--- config.mk ---
export PLATFORM = ihp-sg13g2
export DESIGN_NAME = tick_gen_multi
export DESIGN_NICKNAME = d
export VERILOG_FILES = /design/src/rtl/tick_gen_multi_pkg.sv /design/src/rtl/tick_gen_multi_tick_chan.sv /design/src/rtl/tick_gen_multi.sv
export SDC_FILE = /design/constraint.sdc
export NUM_CORES = 1
export LEC_CHECK = 0
export BUFFER_PORTS_ARGS = -buffer_cell sg13g2_buf_2
export CAP_MARGIN = 0
export CORE_MARGIN = 24
export CORE_UTILIZATION = 25
export DETAILED_ROUTE_END_ITERATION = 16
export PLACE_DENSITY_LB_ADDON = 0.3
export REMOVE_ABC_BUFFERS = 1
export SLEW_MARGIN = 15
export SYNTH_ARGS = -nofsm -noshare
export SYNTH_HDL_FRONTEND = slang
export SYNTH_SLANG_ARGS = --single-unit
--- constraint.sdc ---
create_clock -name clk -period 3 [get_ports clk]
set_input_delay 0.6 -clock clk [delete_from_list [all_inputs] [get_ports clk]]
set_output_delay 0.6 -clock clk [all_outputs]
set_load 0.01 [all_outputs]
--- src/rtl/tick_gen_multi_pkg.sv ---
`default_nettype none
// +--------------------------------------------------------------------+
// | tick_gen_multi_pkg : shared clock and standard divisor constants   |
// | Rev 1.0                                                            |
// +--------------------------------------------------------------------+
package tick_gen_multi_pkg;

  localparam int CLK_HZ      = 100_000_000;
  localparam int CNT_W_DEF   = 27;

  localparam int DIV_1HZ     = CLK_HZ;
  localparam int DIV_2HZ     = CLK_HZ / 2;
  localparam int DIV_4HZ     = CLK_HZ / 4;
  localparam int DIV_REFRESH = 400_000;

endpackage : tick_gen_multi_pkg
`default_nettype wire

--- src/rtl/tick_gen_multi_tick_chan.sv ---
`default_nettype none
// +--------------------------------------------------------------------+
// | tick_chan : one divider channel with tick pulse and square output  |
// | Rev 1.0                                                            |
// +--------------------------------------------------------------------+
module tick_chan
  import tick_gen_multi_pkg::*;
#(
  parameter int               CNT_W   = CNT_W_DEF,
  parameter logic [CNT_W-1:0] DIV_RST = CNT_W'(1)
) (
  input  logic             clk,
  input  logic             rst_n,
  input  logic             en_i,
  input  logic             clr_i,
  input  logic             load_i,
  input  logic [CNT_W-1:0] load_val_i,
  output logic             tick_o,
  output logic             square_o
);

  logic [CNT_W-1:0] cnt_q, cnt_d;
  logic [CNT_W-1:0] div_q, div_d;
  logic             tick_q, tick_d;
  logic             square_q, square_d;

  always_comb begin
    cnt_d    = cnt_q;
    div_d    = div_q;
    tick_d   = 1'b0;
    square_d = square_q;

    if (clr_i) begin
      cnt_d    = '0;
      square_d = 1'b0;
    end

    // A load still applies under clear, and pre-empts a coincident terminal count.
    if (load_i) begin
      div_d = (load_val_i == '0) ? CNT_W'(1) : load_val_i;
      cnt_d = '0;
    end else if (!clr_i && en_i) begin
      if (cnt_q == div_q - CNT_W'(1)) begin
        cnt_d    = '0;
        tick_d   = 1'b1;
        square_d = ~square_q;
      end else begin
        cnt_d = cnt_q + CNT_W'(1);
      end
    end
  end

  always_ff @(posedge clk or negedge rst_n) begin
    if (!rst_n) begin
      cnt_q    <= '0;
      div_q    <= DIV_RST;
      tick_q   <= 1'b0;
      square_q <= 1'b0;
    end else begin
      cnt_q    <= cnt_d;
      div_q    <= div_d;
      tick_q   <= tick_d;
      square_q <= square_d;
    end
  end

  assign tick_o   = tick_q;
  assign square_o = square_q;

endmodule : tick_chan
`default_nettype wire

--- src/rtl/tick_gen_multi.sv ---
`default_nettype none
// +--------------------------------------------------------------------+
// | tick_gen_multi : NUM_CH independent tick / square-wave generators  |
// | Rev 1.0                                                            |
// +--------------------------------------------------------------------+
module tick_gen_multi
  import tick_gen_multi_pkg::*;
#(
  parameter int                      NUM_CH   = 4,
  parameter int                      CNT_W    = CNT_W_DEF,
  parameter logic [NUM_CH*CNT_W-1:0] DIV_INIT = {CNT_W'(DIV_4HZ), CNT_W'(DIV_REFRESH),
                                                 CNT_W'(DIV_1HZ), CNT_W'(DIV_2HZ)}
) (
  input  logic              clk,
  input  logic              rst_n,
  input  logic [NUM_CH-1:0] ch_en,
  input  logic              sync_clr,
  input  logic              div_load,
  input  logic [2:0]        div_ch,
  input  logic [CNT_W-1:0]  div_val,
  output logic [NUM_CH-1:0] tick,
  output logic [NUM_CH-1:0] square
);

  // Indices at or above NUM_CH match no channel, so such loads are dropped.
  for (genvar gi = 0; gi < NUM_CH; gi++) begin : g_chan
    logic load_sel;
    assign load_sel = div_load && (div_ch == 3'(gi));

    tick_chan #(
      .CNT_W   (CNT_W),
      .DIV_RST (DIV_INIT[gi*CNT_W +: CNT_W])
    ) u_chan (
      .clk        (clk),
      .rst_n      (rst_n),
      .en_i       (ch_en[gi]),
      .clr_i      (sync_clr),
      .load_i     (load_sel),
      .load_val_i (div_val),
      .tick_o     (tick[gi]),
      .square_o   (square[gi])
    );
  end

endmodule : tick_gen_multi
`default_nettype wire
; ---- Yosys cells after proc, flatten, opt, wreduce, memory -nomap -nowiden
; Cells that the tools add are included.
[totals]
register_bits = 224
in_bits = 38
output_inout_bits = 8
word_cells = 92
[op_classes]
add_sub_neg = 8
eq_ne = 7
muxes = 42
n_bitwise = 4
n_reduce_logical = 15
[ops]
columns = cell, count
row1 = $mux W27, 14
row2 = $add A27 B1 Y27 const B, 4
row3 = $eq A27 B27 Y1, 4
row4 = $sub A27 B1 Y27 const B, 4
row5 = $mux W1, 28
row6 = $logic_not A27 Y1, 1
row7 = $reduce_bool A3 Y1, 4
row8 = $logic_and A1 B1 Y1, 8
row9 = $eq A3 B2 Y1 const B, 2
row10 = $not A1 Y1, 4
row11 = $eq A3 B1 Y1 const B, 1
row12 = $logic_not A3 Y1, 1
row13 = $logic_not A1 Y1, 1

; ---- Depth between registers and ports, before layout
; Gate-level depths: netlist (run 1).
[logic_depth]
ltp_word = 5
mapped_depth = 15
ltp_nobuf = 8

; ---- Hierarchy
; From an unflattened synthesis (run 1), not the netlist that was laid out.
[unflattened]
cells_unflattened = 1619
area_unflattened_um2 = 26451.4
[by_module_without_submodules]
columns = mod, n_inst, cells_per_inst, area_each_um2, seq_area_each_um2
row1 = tick_chan (g_chan[0].u_chan), 1, 407, 6696.7, 2743.4
row2 = tick_chan (g_chan[3].u_chan), 1, 406, 6644.1, 2743.4
row3 = tick_chan (g_chan[1].u_chan), 1, 408, 6635.2, 2743.4
row4 = tick_chan (g_chan[2].u_chan), 1, 391, 6413.7, 2743.4
row5 = tick_gen_multi, 1, 7, 61.7, 0.0

; ---- Worst setup path after synthesis (run 1)
; OpenSTA, ideal clock, no wires.
[synth_path]
path_kind = input port to flip-flop
startpoint = input div_ch[1]
endpoint = register g_chan[2].u_chan.cnt_q[14]
setup_time_ns = 0.123
arrival_ns = 1.782
setup_slack_ns = 1.095
stages = 12
n_path_buf = 4
cell_sequence = buf_4 -> inv_1 -> nor3_1 -> buf_2 -> nor3_2 -> nor4_2 -> and3_1 -> buf_2 -> and2_1 -> buf_1 -> nand3_1 -> a21oi_1
[synth_via]
elab_chain_cells = 3
word_cells_on_any_way = 4
[synth_lines]
columns = item, line_no
row1 = start: declaration, tick_gen_multi.sv:19  ; input logic [2:0] div_ch,
row2 = $eq A3 B2 Y1 *, tick_gen_multi.sv:28  ; assign load_sel = div_load && (div_ch == 3'(gi));
row3 = $logic_and A1 B1 Y1 *, tick_gen_multi.sv:28
row4 = $reduce_bool A3 Y1 (no line) or $mux W27 (tied branches), -
row5 = end signal: assignment, tick_gen_multi_tick_chan.sv:60  ; cnt_q <= cnt_d;
row6 = end: declaration, tick_gen_multi_tick_chan.sv:22  ; logic [CNT_W-1:0] cnt_q, cnt_d;
; Every way passes the cells marked *; elsewhere a longest branch is shown, timed or not.
; A chain may end at the register's enable or synchronous reset.

; ---- Worst setup path after layout (run 1)
[layout_path]
startpoint = register g_chan[0].u_chan.div_q[3]
endpoint = register g_chan[0].u_chan.cnt_q[3]
[layout_via]
elab_chain_cells = 5
[layout_lines]
columns = item, line_no
row1 = start: declaration, tick_gen_multi_tick_chan.sv:23  ; logic [CNT_W-1:0] div_q, div_d;
row2 = start signal: assignment, tick_gen_multi_tick_chan.sv:61  ; div_q <= div_d;
row3 = $sub A27 B1 Y27, tick_gen_multi_tick_chan.sv:43  ; if (cnt_q == div_q - CNT_W'(1)) begin
row4 = $eq A27 B27 Y1, tick_gen_multi_tick_chan.sv:43
row5 = $mux W27, tick_gen_multi_tick_chan.sv:43
row6 = $mux W27, tick_gen_multi_tick_chan.sv:42  ; end else if (!clr_i && en_i) begin
row7 = $mux W27, tick_gen_multi_tick_chan.sv:39  ; if (load_i) begin
row8 = end signal: assignment, tick_gen_multi_tick_chan.sv:60
row9 = end: declaration, tick_gen_multi_tick_chan.sv:22
; Every way passes these cells.

==> flow_metrics.py, run 1 <==
metrics = {
    "outcome": {
        "status": "finished clean",
    },
    "timing": {
        "layout_setup_ws_ps": 474,
        "fin_worst_skew_ps": 7.27,
        "setup_viol": 0,
        "slew-limit-headroom_pct": 79.2,
        "period_needed_ps": 2530,
        "setup_tns_ps": 0,
        "rsz0062_at_grt": "false",
        "fmax_ghz": 0.396,
        "worstMarginPinSlew_ps": 521,
        "slew_viol_final": 0,
        "finalHoldViolations": 0,
        "drv_fanout": 0,
        "timing.final.crit_share_pct": 84.2,
        "holdWs_ps": 305,
    },
    "worst_hold_path": {
        "worst_hold_path.endpoint": "g_chan[1].u_chan.div_q[26]$_DFFE_PN1P_",
        "min_path_cells": 2,
        "hold_path_class": "reg2reg",
        "hold_path.startpoint": "g_chan[1].u_chan.div_q[26]$_DFFE_PN1P_",
    },
    "floorplan": {
        "dieArea_um2": 145000,
        "rows": 87,
        "start_util_pct": 25.3,
        "die_x_um": 381,
        "die_h_um": 381,
        "ios": 46,
        "taps": 0,
        "core_area_um2": 109000,
    },
    "setup_path": {
        "worstReg2RegEnd": "g_chan[0].u_chan.cnt_q[3]$_DFFE_PN0P_",
        "worstRegToRegCells": 10,
        "path_class": "reg2reg",
        "crit_arrival_ps": 2660,
        "crit_fanout": 8,
        "reg2reg_from": "g_chan[0].u_chan.div_q[3]$_DFFE_PN0P_",
        "r2r_slack_ps": 470,
        "critPathRequiredTime_ps": 3130,
        "endpoint_kind": "flip-flop",
        "cp-start-kind": "flip-flop",
    },
    "cts": {
        "cts_resized": 0,
        "cts.sinks": 224,
        "clock_path_buffers": 3,
        "clk_latency_ps": 260,
        "h-tree-depth": 2,
        "postCtsSetupRepairBufs": 0,
        "ctsHoldBuffers": 0,
        "cts-buffers-inserted": 33,
        "cts_root_buffer": "buf_16",
        "tritoncts": "done",
        "clk_pin_slew_ps": 30,
    },
    "synthesis": {
        "synth_cell_types": 39,
        "syn_avg_cell_area_um2": 15.6,
        "synth_warnings": 1,
        "synth_area_um2": 27700,
        "synth-seq-area-share_pct": 39.7,
        "synth_ff_type": "dfrbpq_1",
        "ys_ff_latch": 224,
        "syn_inst": 1771,
    },
    "placement": {
        "pre_cts_slack_ps": 488,
        "place_congestion": 0.463,
        "dp.cells": 1641,
        "dp.final_hpwl_um": 42800,
        "io_buffer_count": 45,
        "place_area_um2": 25900,
    },
    "finish": {
        "num_antenna_cells": 0,
        "nets": 1714,
        "post-route-cell-area_um2": 27400,
        "fin_cells": 1674,
        "area_delta_synth_final_pct": -1.05,
        "drive_above_1_share_pct": 8.30,
        "fillers": 7431,
    },
    "route": {
        "drt_pre_antenna_iters": 4,
        "wire_per_inst_um": 32.6,
        "drt_iter0_drc": 574,
        "route.detailed.drc": 0,
        "vias": 11500,
        "drt-total-wl_um": 54600,
        "avgViaCountPerCell": 6.86,
        "detail-route-antenna-nets": 0,
    },
    "grt": {
        "antenna_found_initial": 0,
        "grtUsageTotal_pct": 4.82,
        "gr-total-overflow": 0,
        "grt_max_degree": 9,
        "grt_pass1_vias": 11400,
        "grt_pass1_wl_um": 81900,
    },
    "flow_run": {
        "drv_cap": 0,
    },
    "power": {
        "vdd_drop_max_uv": 6060,
        "p_per_area_nw_per_um2": 298,
        "power.leakage_nw": 5240,
    },
}
==> Yosys cell counts (all sizes together) (40+ instances only) <==
cell type  number  area, um2
buf           279       2960
dfrbpq        224      11000
nor2          131       1040
nand2         128        929
nor3          123       1190
xor2           97       1410
xnor2          88       1280
mux2           87       1580
o21ai          79        717
nand4          67        729
nand3          66        599
nor4           66        849
inv            56        307
and2           40        363
nor2b          40        370
==> cell type report <==
cell class | count | area [um2] | share of cell area (%)
Clock buffer | 33 | 1500 | 5.47
Inverter | 56 | 307 | 1.12
Multi-Input combinational cell | 1212 | 13400 | 49.0
Sequential cell | 224 | 11000 | 40.1
Timing Repair Buffer | 149 | 1180 | 4.30
==> cells in the final DEF, fill, tap and decap left out, types with 2 or more instances in the layout <==
cell / instances
a21o_1: 7
a21oi_1: 27
a221oi_1: 13
a22oi_1: 8
and2_1: 40
and3_1: 21
and4_1: 16
and4_2: 2
buf_1: 99
buf_16: 33
buf_2: 49
dfrbpq_1: 224
inv_1: 55
mux2_1: 85
mux2_2: 2
nand2_1: 128
nand2b_1: 31
nand3_1: 66
nand3b_1: 27
nand4_1: 67
nor2_1: 106
nor2_2: 25
nor2b_1: 38
nor2b_2: 2
nor3_1: 113
nor3_2: 10
nor4_1: 54
nor4_2: 12
o21ai_1: 79
or2_1: 12
or3_1: 24
or4_1: 10
xnor2_1: 88
xor2_1: 97
==> layer usage <==
layer / GRT usage, % / wire [um] / up-vias
Metal5: 0 / 3 / -
Metal4: 0.233 / 1880 / 2
Metal3: 7.86 / 24500 / 230
Metal1: - / - / 5897
Metal2: 11.6 / 28200 / 5350
==> critical path, stage by stage (launching register included) <==
cell      delay, ps
dfrbpq_1        200
nor2_1          240
nand4_1         490
nor3_2          150
a22oi_1          90
nor4_1          190
nand4_1         330
nor3_2          320
buf_1           150
buf_1           160
nor3_1           70
==> where the power goes <==
| group | internal, mW | total [mW] | switching (mW) |
|---|---|---|---|
| registers | 4.42 | 4.71 | 0.286 |
| clock network | 1.60 | 2.50 | 0.891 |
| logic | 0.445 | 0.938 | 0.492 |
| total | 6.47 | 8.14 | 1.67 |
==> stage by stage <==
step                      utilization [%]  power (mW)
final                                25.0        8.14
after global routing                 25.0        8.43
after CTS                            25.0        8.18
after detailed placement             23.7        5.68
after global placement               23.7        5.65
after floorplan                         -        5.32
==> registers in the layout (all words and copies together), names as in the netlist <==
| name | count |
|---|---|
| g_chan.u_chan.square_o | 4 |
| g_chan.u_chan.div_q | 108 |
| g_chan.u_chan.tick_o | 4 |
| g_chan.u_chan.cnt_q | 108 |
==> cell families (layout without fill, tap and decap cells) <==
group,after synthesis,count (layout),synth area share (%)
compound gates,134,134,4.80
xor+xnor,185,185,9.71
buf+inv,335,238,11.8
flops,224,224,39.7
mux,87,87,5.72
simple gates,806,806,28.3
==> how the worst max path moves through the flow <==
stage,startpoint,endpoint,slack [ps],depth (start not counted)
final,g_chan[0].u_chan.div_q[3]$_DFFE_PN0P_,g_chan[0].u_chan.cnt_q[3]$_DFFE_PN0P_,470,10
after global routing,g_chan[0].u_chan.div_q[3]$_DFFE_PN0P_,g_chan[0].u_chan.cnt_q[7]$_DFFE_PN0P_,280,10
after CTS,g_chan[0].u_chan.div_q[3]$_DFFE_PN0P_,g_chan[0].u_chan.cnt_q[5]$_DFFE_PN0P_,490,10
after detailed placement,g_chan[0].u_chan.div_q[3]$_DFFE_PN0P_,g_chan[0].u_chan.cnt_q[5]$_DFFE_PN0P_,490,10
after global placement,g_chan[0].u_chan.div_q[3]$_DFFE_PN0P_,g_chan[0].u_chan.cnt_q[3]$_DFFE_PN0P_,580,10
after floorplan,g_chan[1].u_chan.div_q[1]$_DFFE_PN0P_,g_chan[1].u_chan.cnt_q[0]$_DFFE_PN0P_,270,8
No activity file was read; power rests on OpenSTA's default activity.
==> inputs of run 2 (changes only) <==
==> constraint.sdc (replaced) <==
create_clock -name clk -period 2.6 [get_ports clk]
set_input_delay 0.52 -clock clk [delete_from_list [all_inputs] [get_ports clk]]
set_output_delay 0.52 -clock clk [all_outputs]
set_load 0.01 [all_outputs]
==> run 2 against run 1 <==
Clock skew is 1.9 ps lower. Total power increased by 15%. Cell count is 0.48% higher. Via count rose by 0.89%. Non-clock buffer count rose by 8. Critical endpoint is now g_chan[1].u_chan.cnt_q[0]$_DFFE_PN0P_.
==> flow_metrics.py, run 2 (synthesized netlist as in run 1, its figures left out) <==
metrics = {
    "setup_path": {
        "critPathRequiredTime_ps": 2740,
        "cp-start-kind": "flip-flop",
        "crit_fanout": 8,
        "endpoint_kind": "flip-flop",
        "crit_arrival_ps": 2410,
        "path_class": "reg2reg",
    },
    "cts": {
        "cts_resized": 0,
        "cts-buffers-inserted": 33,
        "ctsHoldBuffers": 0,
        "tritoncts": "done",
        "clk_pin_slew_ps": 20,
        "cts.sinks": 224,
        "postCtsSetupRepairBufs": 0,
        "clk_latency_ps": 260,
        "h-tree-depth": 2,
        "cts_root_buffer": "buf_16",
        "clock_path_buffers": 3,
    },
    "finish": {
        "fillers": 7446,
        "layout_common_cells": "224 x dfrbpq_1, 128 x nand2_1, 113 x nor3_1, 106 x nor2_1, 103 x buf_1",
        "num_antenna_cells": 0,
        "finish.utilization_pct": 25.1,
        "largest_registers": "g_chan.u_chan.cnt_q x108, g_chan.u_chan.div_q x108",
        "nets": 1722,
        "drive_above_1_share_pct": 8.50,
        "layout_commonest_cell": "dfrbpq_1",
        "fin_cells": 1682,
        "area_delta_synth_final_pct": -0.761,
    },
    "route": {
        "route.detailed.drc": 0,
        "drt-total-wl_um": 54500,
        "detail-route-antenna-nets": 0,
        "vias": 11600,
        "wire_per_inst_um": 32.4,
        "avgViaCountPerCell": 6.89,
        "drt_iter0_drc": 534,
        "drt_pre_antenna_iters": 5,
    },
    "floorplan": {
        "start_util_pct": 25.3,
        "core_area_um2": 109000,
        "taps": 0,
        "rows": 87,
        "dieArea_um2": 145000,
        "ios": 46,
        "die_h_um": 381,
        "die_x_um": 381,
    },
    "power": {
        "seqPwrFrac_pct": 57.9,
        "netSwitchingFraction_pct": 20.4,
        "internal-power_mw": 7.47,
        "combPwrFrac_pct": 11.6,
        "pwr-share-clk_pct": 30.6,
        "vdd_drop_max_uv": 10700,
        "power.leakage_nw": 5230,
        "p_per_area_nw_per_um2": 342,
        "power_switching_mw": 1.92,
    },
    "timing": {
        "slew_viol_final": 0,
        "holdWs_ps": 306,
        "timing.final.crit_share_pct": 87.6,
        "fmax_ghz": 0.439,
        "slew-limit-headroom_pct": 75.5,
        "fin_worst_skew_ps": 5.39,
        "period_needed_ps": 2280,
        "finalHoldViolations": 0,
        "setup_viol": 0,
        "worstMarginPinSlew_ps": 613,
        "rsz0062_at_grt": "false",
        "drv_fanout": 0,
        "layout_setup_ws_ps": 322,
    },
    "grt": {
        "grt_pass1_wl_um": 83100,
        "gr-total-overflow": 0,
        "antenna_found_initial": 0,
        "grt_pass1_vias": 11700,
        "grt_max_degree": 9,
        "grtUsageTotal_pct": 4.85,
    },
    "placement": {
        "dp.final_hpwl_um": 42700,
        "io_buffer_count": 45,
        "pre_cts_slack_ps": 212,
        "dp.cells": 1646,
        "place_congestion": 0.471,
    },
    "flow_run": {
        "drv_cap": 0,
    },
    "outcome": {
        "status": "finished clean",
    },
    "worst_hold_path": {
        "hold_path_class": "reg2reg",
    },
}
run 2: changes by cell type in the layout (fill, tap and decap cells not counted):
cell | before | now
buf_8 | 0 | 1
buf_2 | 49 | 52
buf_1 | 99 | 103
run 2: final timing paths:
kind | start | to | slack [ps] | cells after the start
worst max-delay path | g_chan[1].u_chan.div_q[1]$_DFFE_PN0P_ | g_chan[1].u_chan.cnt_q[0]$_DFFE_PN0P_ | 320 | 9
worst min-delay path | g_chan[1].u_chan.div_q[14]$_DFFE_PN1P_ | g_chan[1].u_chan.div_q[14]$_DFFE_PN1P_ | 310 | 2
worst max register to register | g_chan[1].u_chan.div_q[1]$_DFFE_PN0P_ | g_chan[1].u_chan.cnt_q[0]$_DFFE_PN0P_ | 320 | 9
worst min register to register | g_chan[1].u_chan.div_q[14]$_DFFE_PN1P_ | g_chan[1].u_chan.div_q[14]$_DFFE_PN1P_ | 310 | 2
max in group asynchronous | rst_n | g_chan[2].u_chan.square_o$_DFF_PN0_ | 1290 | 4
min in group asynchronous | rst_n | g_chan[1].u_chan.cnt_q[5]$_DFFE_PN0P_ | 540 | 1
run 2: layer usage:
| layer | wire length [um] | share of wire [%] | vias to the layer above | global-route usage [%] |
|---|---|---|---|---|
| Metal2 | 27800 | 51 | 5430 | 11.5 |
| Metal1 | - | - | 5914 | - |
| Metal5 | 15 | 0.028 | - | 0 |
| Metal4 | 2030 | 3.7 | 4 | 0.312 |
| Metal3 | 24700 | 45 | 233 | 7.93 |
run 2: layout make-up:
cell class	count	area (um2)	share of cell area, %
clock buffers	33	1500	5.45
inverters	56	307	1.12
multi-input cells	1212	13400	48.9
flip-flops and latches	224	11000	40.0
repair buffers	157	1260	4.58
run 2: through the flow:
| stage | power [mW] | setup TNS [ps] | cell area (um2) |
|---|---|---|---|
| after global placement | 6.52 | 0 | 25900 |
| final | 9.39 | 0 | 27400 |
| after floorplan | 6.14 | -3140 | 24700 |
| after CTS | 9.43 | 0 | 27400 |
| after global routing | 9.73 | 0 | 27400 |
| after detailed placement | 6.55 | 0 | 25900 |
run 2: power by group through the flow:
| stage | combinational [mW] | clock, mW | sequential (mW) |
|---|---|---|---|
| global route | 1.20 | 3.04 | 5.48 |
| global placement | 1.06 | 0 | 5.46 |
| CTS | 1.08 | 2.91 | 5.44 |
| floorplan | 0.784 | 0 | 5.36 |
| finish | 1.09 | 2.87 | 5.43 |
| detailed placement | 1.08 | 0 | 5.47 |
run 2: worst max-delay path, cell delays in order (launching register included):
cell and delay (ps):
dfrbpq_1 220, nor4_2 340, nand3_1 260, nor4_1 220
and4_2 220, a221oi_1 60, or4_1 240, o21ai_1 320
buf_2 230, nor2_1 60
